--- src/rtl/serial_frame_rx_pkg.sv ---
// Shared definitions for the inter-FPGA serial link (receiver and transmit shift register).
package serial_frame_rx_pkg;

  typedef enum logic [1:0] {
    IDLE  = 2'd0,
    START = 2'd1,
    DATA  = 2'd2,
    STOP  = 2'd3
  } rx_state_t;

  localparam logic START_BIT  = 1'b0;
  localparam logic STOP_BIT   = 1'b1;
  localparam logic IDLE_LEVEL = 1'b1;

endpackage

--- src/rtl/serial_frame_rx_sync_2ff.sv ---
// Two-flop synchronizer for an asynchronous single-bit input; runs every clk.
module sync_2ff
  import serial_frame_rx_pkg::*;
#(
  parameter logic RESET_VAL = IDLE_LEVEL
) (
  input  logic clk,
  input  logic reset,
  input  logic d,
  output logic q
);

  logic meta;

  always_ff @(posedge clk) begin
    if (reset) begin
      meta <= RESET_VAL;
      q    <= RESET_VAL;
    end else begin
      meta <= d;
      q    <= meta;
    end
  end

endmodule

--- src/rtl/serial_frame_rx.sv ---
// Framed serial receiver: start bit 0, WIDTH data bits LSB first, stop bit 1,
// oversampled at CLKS_PER_BIT enabled ticks per bit.
module serial_frame_rx
  import serial_frame_rx_pkg::*;
#(
  parameter int unsigned WIDTH        = 32,
  parameter int unsigned CLKS_PER_BIT = 16
) (
  input  logic             clk,
  input  logic             reset,
  input  logic             enable,
  input  logic             SI,
  output logic [WIDTH-1:0] data_out,
  output logic             data_valid,
  output logic             frame_err,
  output logic             busy
);

  localparam int unsigned TW = $clog2(CLKS_PER_BIT);
  localparam int unsigned BW = $clog2(WIDTH);
  localparam logic [TW-1:0] HALF_M1  = TW'(CLKS_PER_BIT / 2 - 1);
  localparam logic [TW-1:0] FULL_M1  = TW'(CLKS_PER_BIT - 1);
  localparam logic [BW-1:0] LAST_BIT = BW'(WIDTH - 1);

  logic s;

  sync_2ff #(.RESET_VAL(IDLE_LEVEL)) u_sync (
    .clk   (clk),
    .reset (reset),
    .d     (SI),
    .q     (s)
  );

  rx_state_t        state, state_n;
  logic [TW-1:0]    tick_cnt, tick_n;
  logic [BW-1:0]    bit_cnt, bit_n;
  logic [WIDTH-1:0] shreg, shreg_n, data_n;
  logic             armed, armed_n, valid_n, err_n;

  always_ff @(posedge clk) begin
    if (reset) begin
      state      <= IDLE;
      tick_cnt   <= '0;
      bit_cnt    <= '0;
      shreg      <= '0;
      armed      <= 1'b1;
      data_out   <= '0;
      data_valid <= 1'b0;
      frame_err  <= 1'b0;
    end else begin
      state      <= state_n;
      tick_cnt   <= tick_n;
      bit_cnt    <= bit_n;
      shreg      <= shreg_n;
      armed      <= armed_n;
      data_out   <= data_n;
      data_valid <= valid_n;
      frame_err  <= err_n;
    end
  end

  // Pulses default low every clk so they last one cycle even when enable is low.
  always_comb begin
    state_n = state;
    tick_n  = tick_cnt;
    bit_n   = bit_cnt;
    shreg_n = shreg;
    armed_n = armed;
    data_n  = data_out;
    valid_n = 1'b0;
    err_n   = 1'b0;
    if (enable) begin
      unique case (state)
        IDLE: begin
          if (!armed) begin
            if (s == IDLE_LEVEL) armed_n = 1'b1;
          end else if (s == START_BIT) begin
            state_n = START;
            tick_n  = '0;
          end
        end
        START: begin
          if (tick_cnt == HALF_M1) begin
            tick_n = '0;
            if (s == START_BIT) begin
              state_n = DATA;
              bit_n   = '0;
            end else begin
              state_n = IDLE;
            end
          end else begin
            tick_n = tick_cnt + TW'(1);
          end
        end
        DATA: begin
          if (tick_cnt == FULL_M1) begin
            tick_n  = '0;
            shreg_n = {s, shreg[WIDTH-1:1]};
            if (bit_cnt == LAST_BIT) state_n = STOP;
            else                     bit_n   = bit_cnt + BW'(1);
          end else begin
            tick_n = tick_cnt + TW'(1);
          end
        end
        STOP: begin
          if (tick_cnt == FULL_M1) begin
            tick_n  = '0;
            state_n = IDLE;
            if (s == STOP_BIT) begin
              data_n  = shreg;
              valid_n = 1'b1;
            end else begin
              // Line stuck low after a bad stop bit must go high before re-arming.
              err_n   = 1'b1;
              armed_n = 1'b0;
            end
          end else begin
            tick_n = tick_cnt + TW'(1);
          end
        end
        default: state_n = IDLE;
      endcase
    end
  end

  assign busy = (state != IDLE);

endmodule
--- config.mk ---
export PLATFORM = asap7
export DESIGN_NAME = serial_frame_rx
export DESIGN_NICKNAME = d
export VERILOG_FILES = /design/src/rtl/serial_frame_rx_pkg.sv /design/src/rtl/serial_frame_rx_sync_2ff.sv /design/src/rtl/serial_frame_rx.sv
export SDC_FILE = /design/constraint.sdc
export NUM_CORES = 1
export LEC_CHECK = 0
export ABC_AREA = 0
export BUFFER_PORTS_ARGS = -buffer_cell BUFx2_ASAP7_75t_R
export CAP_MARGIN = 30
export CORE_MARGIN = 1
export CORE_UTILIZATION = 40
export CORNER = TC
export DETAILED_ROUTE_END_ITERATION = 8
export SETUP_SLACK_MARGIN = 50.0
export SLEW_MARGIN = 0
export SYNTH_ARGS = -nofsm -noshare
export SYNTH_HDL_FRONTEND = slang
export SYNTH_SLANG_ARGS = --single-unit
--- constraint.sdc ---
# times in ps, capacitances in fF
create_clock -name clk -period 250 [get_ports clk]
set_input_delay 50 -clock clk [delete_from_list [all_inputs] [get_ports clk]]
set_output_delay 50 -clock clk [all_outputs]
set_load 0.5 [all_outputs]
### Yosys cells after proc, flatten, opt, wreduce, memory -nomap -nowiden

Index checks and enable logic that the tools add are counted.

| storage, ports and cells | value |
|---|---|
| output and inout bits | 35 |
| input port bits | 4 |
| register bits after elaboration | 80 |
| word-level logic and storage cells | 66 |

| operators by class | value |
|---|---|
| equality and inequality tests | 15 |
| add/sub/neg operators | 2 |
| muxes and demuxes | 24 |
| bitwise operators | 3 |
| reduce and logical (&&, ||, !) cells | 12 |

Operators by type and width:

| operator | number |
|---|---|
| 5-bit two-way mux | 4 |
| 2-bit != test, second input constant | 9 |
| 4-bit two-way mux | 4 |
| 2-bit two-way mux | 7 |
| 4-bit case mux with 3 select lines | 1 |
| 5-bit case mux with 2 select lines | 1 |
| 2-bit case mux with 4 select lines | 1 |
| 4-bit AND reduction | 2 |
| 7-bit AND reduction | 1 |
| 3-bit AND reduction | 2 |
| 6-bit AND reduction | 1 |
| 2-bit nonzero test | 3 |
| 5-bit by 1-bit adder with 5-bit output, second input constant | 1 |
| 5-bit == test, second input constant | 1 |
| 1-bit two-way mux | 5 |
| 4-bit by 1-bit adder with 4-bit output, second input constant | 1 |
| 2-bit == test, second input constant | 2 |
| 4-bit by 3-bit == test with 1-bit output, second input constant | 1 |
| 4-bit == test, second input constant | 1 |
| 4-bit OR reduction | 1 |
| 1-bit inverter | 3 |
| 2-bit by 1-bit == test with 1-bit output, second input constant | 1 |
| 2-bit logical NOT | 1 |
| 1-bit case mux with 2 select lines | 1 |
| 2-bit OR reduction | 1 |

### Depth between registers and ports, before layout

Gate-level depths: netlist (run 1).

| logic depth | value |
|---|---|
| depth in word-level cells | 4 |
| depth in mapped cells | 8 |
| depth with buffers taken out | 5 |

### Cells and area by module

Synthesis (run 1) repeated with hierarchy kept, for this count alone.

| unflattened totals | value |
|---|---|
| cells, all modules | 379 |
| area total of the unflattened synthesis | 49.995 um^2 |

By module, submodules not included:

| module | area an instance (um^2) | cells each | instances | seq. area each (um^2) |
|---|---|---|---|---|
| serial_frame_rx | 48.989 | 373 | 1 | 22.745 |
| sync_2ff | 1.006 | 6 | 1 | 0.583 |

### Least setup slack after synthesis (run 1)

OpenSTA, ideal clock, no wires.

| timing | value |
|---|---|
| kind | reg2reg |
| start | register tick_cnt[0] |
| end | register data_out[28] |
| period minus slack after synthesis | 276.8 ps |
| arrival | 256.6 ps |
| library setup time | 20.1 ps |
| data required time | 229.9 ps |
| cell stages (with the launch flop) | 8 |
| path buffers | 2 |
| slack | -26.8 ps |
| cell sequence | DFFHQNx1 > OR3x1 > OR3x1 > OR4x1 > BUFx6f > BUFx6f > NAND2x1 > OA211x2 |

| on the way | value |
|---|---|
| longest elaborated chain between the ends | 2 |

Ends and longest elaborated chain:

| element | line | text |
|---|---|---|
| start: declaration | serial_frame_rx.sv:35 | `logic [TW-1:0] tick_cnt, tick_n;` |
| start signal: assignment | serial_frame_rx.sv:52 | `tick_cnt <= tick_n;` |
| 4-bit == test | serial_frame_rx.sv:106 | `if (tick_cnt == FULL_M1) begin` |
| 4-bit AND reduction (no line) | -- |  |
| end signal: assignment | serial_frame_rx.sv:56 | `data_out <= data_n;` |
| end: declaration | serial_frame_rx.sv:13 | `output logic [WIDTH-1:0] data_out,` |

Every way passes these cells.
A chain may end at the register's enable or synchronous reset.

### Final worst setup path (run 1)

| timing | value |
|---|---|
| start | register tick_cnt[0] |
| end | register data_out[24] |

Same word-level chain as after synthesis.

==> results of run 1 <==
## worst max-delay path: stages, from the launching register on
cell	delay (ps)
DFFHQNx1	55
OR3x1	35
OR3x1	35
OR4x1	45
BUFx10	35
NAND2x1	15
OA211x2	27
## metal layers
layer / wire (microns) / vias up / GRT usage [%]
M1: - / 1474 / -
M7: 0 / - / 0
M2: 393 / 1924 / 15.9
M5: 25 / 0 / 2.54
M6: 0 / 0 / 0
M4: 56 / 30 / 1.94
M3: 437 / 133 / 12.4
## final cells by class
cell class	count	area, sq um	area share [%]
Sequential cell	80	23.3	36.6
Multi-Input combinational cell	198	20.8	32.7
Timing Repair Buffer	111	11.6	18.2
Inverter	82	3.72	5.83
Tap cell	80	2.33	3.66
Clock buffer	14	1.82	2.86
Clock inverter	1	0.0729	0.114
## cells in the mapped netlist, types with 3 or more instances
library cell / number
OR3x1: 7
AND3x1: 8
INVx1: 81
OA21x2: 3
AND4x1: 3
AO32x1: 5
BUFx3: 4
OR2x2: 3
BUFx2: 19
OA211x2: 64
AND2x2: 4
DFFHQNx1: 80
NOR2x1: 7
NAND2x1: 39
AO21x1: 40
## worst min path at each step
stage / startpoint / endpoint / slack (ps) / cells after the start
5_1_grt: SI / u_sync.meta / 3 / 2
6_report: SI / u_sync.meta / 8 / 2
3_5_place_dp: u_sync.meta / u_sync.q / 47 / 1
2_1_floorplan: u_sync.meta / u_sync.q / 46 / 1
3_3_place_gp: u_sync.meta / u_sync.q / 46 / 1
4_1_cts: SI / u_sync.meta / 6 / 2
## sequential cells by signal (all words and copies together), names as in the netlist
signal	count
tick_cnt	4
data_valid	1
u_sync.q	1
armed	1
shreg	32
u_sync.meta	1
data_out	32
state	2
bit_cnt	5
frame_err	1
## where the power goes
part,leakage [uW],total [uW],switching [uW],internal [uW]
registers,0.0175,377,0.546,377
logic,0.0584,18.4,11.0,7.32
clock network,0.00245,263,125,138
## per-stage QoR
stage	TNS, ps	util [%]	total power [uW]	hold slack (ps)	setup slack, ps
2_1_floorplan	-289	-	406	45.7	-21.8
3_3_place_gp	-164	46.4	410	45.8	-7.99
3_5_place_dp	-177	46.4	410	47.1	-8.88
4_1_cts	-206	51.6	661	5.87	-9.24
5_1_grt	-638	53.3	675	3.39	-20.9
6_report	-320	53.3	658	7.60	-15.9
## kinds of logic after synthesis
family          after synthesis  synth area share [%]
compound gates              118                  25.8
buf+inv                     109                  12.2
flops                        80                  47.3
simple gates                 79                  14.8
## repair_timing
action | in CTS | in global routing
hold endpoints to repair | 0 | 0
resized for setup | 37 | 32
gates cloned | 7 | 0
hold buffers | 0 | 0
pin swaps | 9 | 9
setup buffers | 27 | 13
setup endpoints to repair | 96 | 111
==> results.toml, run 1 <==
[outcome]
status = "finished, violations left"
violations = "negative setup slack"

[synthesis]
syn_area_per_cell_sq_um = 0.128
synth_area_leaders = "DFFHQNx1 47%, OA211x2 15%, INVx1 7.2%, AO21x1 7.1%, NAND2x1 6.9%"
ys_warn_count = 1
synth_top_flop_cell = "DFFHQNx1"
synth.top_cell.area_share_pct = 47.3
ys_seq_elements = 80
synthesis.nets = 390
syn_inst = 386
async_reset_ff_share_pct = 0
synth_area_sq_um = 49.4
synth-seq-area-share_pct = 47.3
synth_area_leader_cell = "DFFHQNx1"
yosysUniqueCellTypes = 29

[timing]
finalMaxSlewViolations = 0
slew_headroom_pct = 79.0
rsz0062_at_grt = "true"
worstMarginPinSlew_ps = 67.2
finalCritPeriodShare_pct = 106
setup_violations = 38
fin_ws_ps = -15.9
max_freq_mhz = 3760
hold_viol_final = 0
clock_skew_ps = 4.10
period_minus_slack_ps = 266

[worst_setup_path]
reg2reg_to = "data_out[24]"
regToRegSetupSlack_ps = -16
critPathCapture = "data_out[24]"
crit_type = "flop to flop"
setup.worst_path.start = "tick_cnt[0]"
crit_path_end_kind = "flop"
reg2regPathDepth = 6
cp.arrival_ps = 317
start_kind = "flop"
worstPathRequired_ps = 301
r2r-start = "tick_cnt[0]"
cp_max_fo = 24

[clock_network]
root_buffer = "BUFx4"
clockBufferDepth = 2
cts.sinks = 80
cts_max_level = 3
cts_buffers = 9
clk_latency_ps = 62
path_clk_slew_ps = 23
cts_tree = "built"

[die]
die_area_sq_um = 172
start_util_pct = 41.3
core-area_sq_um = 120
num_rows = 40
io-pin-count = 39
die_w_microns = 13.1
die_h_microns = 13.1

[hold_path]
min_path_type = "input pin to flop"

[route]
routed-via-count = 3561
drt_first_iter_violations = 102
antenna_left = 0
drc = 0
wire_per_inst_microns = 1.61
drtPass1Iterations = 2
wirelength_microns = 912
via_per_inst = 6.29

[power]
p_leak_uw = 0.0784
irDropWorstVdd_mv = 4.13
power_density_mw_per_mm2 = 10300

[grt]
grt_pass1_wl_microns = 1480
grt_use_total_pct = 6.67
grt_pass1_vias = 3287
grt_max_degree = 34
grt_overflow = 0

[final_layout]
antenna_cells = 0
design_area_sq_um = 63.7
nFillCells = 601
num-nets-final = 486
fin_cells = 566
synthToLayoutAreaGrowth_pct = 29.1
layout_common_cells = "79 x DFFHQNx1, 79 x BUFx3, 77 x INVx1"
final_layout_size_suffix_gt1_share_pct = 45.3

[placed_design]
dp_cells = 504
dp_hpwl_microns = 545
place_area_sq_um = 55.5
place_congestion = 0.490
port_buffers = 38

[flow_run]
drv_cap = 0
(Power assumes the default switching activity.)
==> run 2, diff against run 1 <==
CTS_BUF_LIST = BUFx2_ASAP7_75t_R BUFx4_ASAP7_75t_R BUFx8_ASAP7_75t_R   (was unset)
RECOVER_POWER = 50   (was unset)
SKIP_CTS_REPAIR_TIMING = 1   (was unset)
==> run 2 against run 1 <==
Against the previous run: the run still ends with negative setup slack unresolved; cell count shrank 1.4%; flip-flop and latch count is the same; count of clock-buffer cells in the layout shrank 2; non-clock buffer count shrank 8; fmax grew 1.7%; sequential share of layout area grew 1.1 points; via count shrank 1.4%; sequential power is essentially flat; first-iteration DRC count grew 0.98%; die area is the same; critical endpoint unchanged; largest power group unchanged.
==> results.toml, run 2 (synthesis results as in run 1) <==
[hold_path]
min_path_type = "input pin to flop"
whs_path_depth = 2
min-delay-start = "SI"

[timing]
clock_skew_ps = 3.72
worstMarginPinSlew_ps = 65.7
max_freq_mhz = 3830
fin_ws_ps = -11.4
period_minus_slack_ps = 261
slew_headroom_pct = 79.5
holdWs_ps = 7.59
finalMaxSlewViolations = 0
rsz0062_at_grt = "true"
tns_ps = -228
hold_viol_final = 0
finalCritPeriodShare_pct = 105
setup_violations = 38

[worst_setup_path]
start_kind = "flop"
regToRegSetupSlack_ps = -11
worstPathRequired_ps = 301
setup.worst_path.start = "tick_cnt[0]"
cp.arrival_ps = 312
crit_type = "flop to flop"
reg2regPathDepth = 6
cp_max_fo = 24
crit_path_end_kind = "flop"
r2r-start = "tick_cnt[0]"

[route]
via_per_inst = 6.29
routed-via-count = 3510
wirelength_microns = 872
drtPass1Iterations = 3
drt_first_iter_violations = 103
drc = 0
antenna_left = 0
wire_per_inst_microns = 1.56

[power]
p_leak_uw = 0.0736
power_density_mw_per_mm2 = 9840
irDropWorstVdd_mv = 4.15

[die]
core-area_sq_um = 120
start_util_pct = 41.3
die_h_microns = 13.1
die_area_sq_um = 172
num_rows = 40
die_w_microns = 13.1
io-pin-count = 39

[placed_design]
pre_cts_ws_ps = -8.88
dp_hpwl_microns = 545
port_buffers = 38
dp_cells = 504
place_area_sq_um = 55.5
place_congestion = 0.490

[clock_network]
clockBufferDepth = 2
path_clk_slew_ps = 23
cts_buffers = 9
cts_tree = "built"
cts.sinks = 80
clk_latency_ps = 62
cts_max_level = 3
root_buffer = "BUFx4"

[final_layout]
synthToLayoutAreaGrowth_pct = 25.6
multiInputGateArea_sq_um = 20.8
final-seq-area_sq_um = 23.4
reg_top3 = "data_out: 32 flops, shreg: 32 flops, bit_cnt: 5 flops"
final_layout_size_suffix_gt1_share_pct = 44.6
fin_cells = 558
design_area_sq_um = 62.0
nFillCells = 616
antenna_cells = 0
num-nets-final = 478
layout_common_cells = "78 x INVx1, 78 x DFFHQNx1, 64 x OA211x2"

[grt]
grt_pass1_vias = 3097
grt_overflow = 0
grt_pass1_wl_microns = 1340
grt_max_degree = 34
grt_use_total_pct = 5.99

[outcome]
violations = "negative setup slack"
status = "finished, violations left"

[flow_run]
drv_cap = 0
-- run 2: cell types whose count changed in the layout (fill, tap and decap cells not counted), sizes merged --
cell / before / now
INV: 83 / 85
BUF: 125 / 115
-- run 2: critical path, cell delays in order (launching register included) --
cell and delay [ps]:
DFFHQNx1 55, OR3x1 35, OR3x1 33, OR4x1 42, BUFx10 33, NAND2x1 16, OA211x2 28
-- run 2: power breakdown --
group          switching, uW  internal (uW)  total (uW)
logic                   10.8           7.27        18.1
registers              0.587            377         377
clock network            124           90.4         214
-- run 2: cell type report --
cell class | count | share of cell area, %
inverters | 82 | 5.95
flip-flops and latches | 80 | 37.7
repair buffers | 103 | 16.6
clock inverters | 3 | 0.353
clock buffers | 12 | 2.00
multi-input cells | 198 | 33.6
well taps | 80 | 3.76
-- run 2: through the flow --
stage / util, % / power (uW)
global route: 51.8 / 626
detailed placement: 46.4 / 410
CTS: 47.6 / 612
finish: 51.8 / 610
global placement: 46.4 / 410
floorplan: - / 406
-- run 2: worst paths after layout --
check,end
worst max-delay path,data_out[24]
worst min-delay path,u_sync.meta
worst max register to register,data_out[24]
worst min register to register,u_sync.q
-- run 2: layer usage --
layer	share of wire (%)	wire length (microns)	GRT usage, %	vias up
M4	7.1	62	2.04	32
M2	44	382	14.0	1877
M3	46	403	11.1	143
M6	0	0	0	0
M1	-	-	-	1458
M5	2.9	25	2.45	0
M7	0	0	0	-
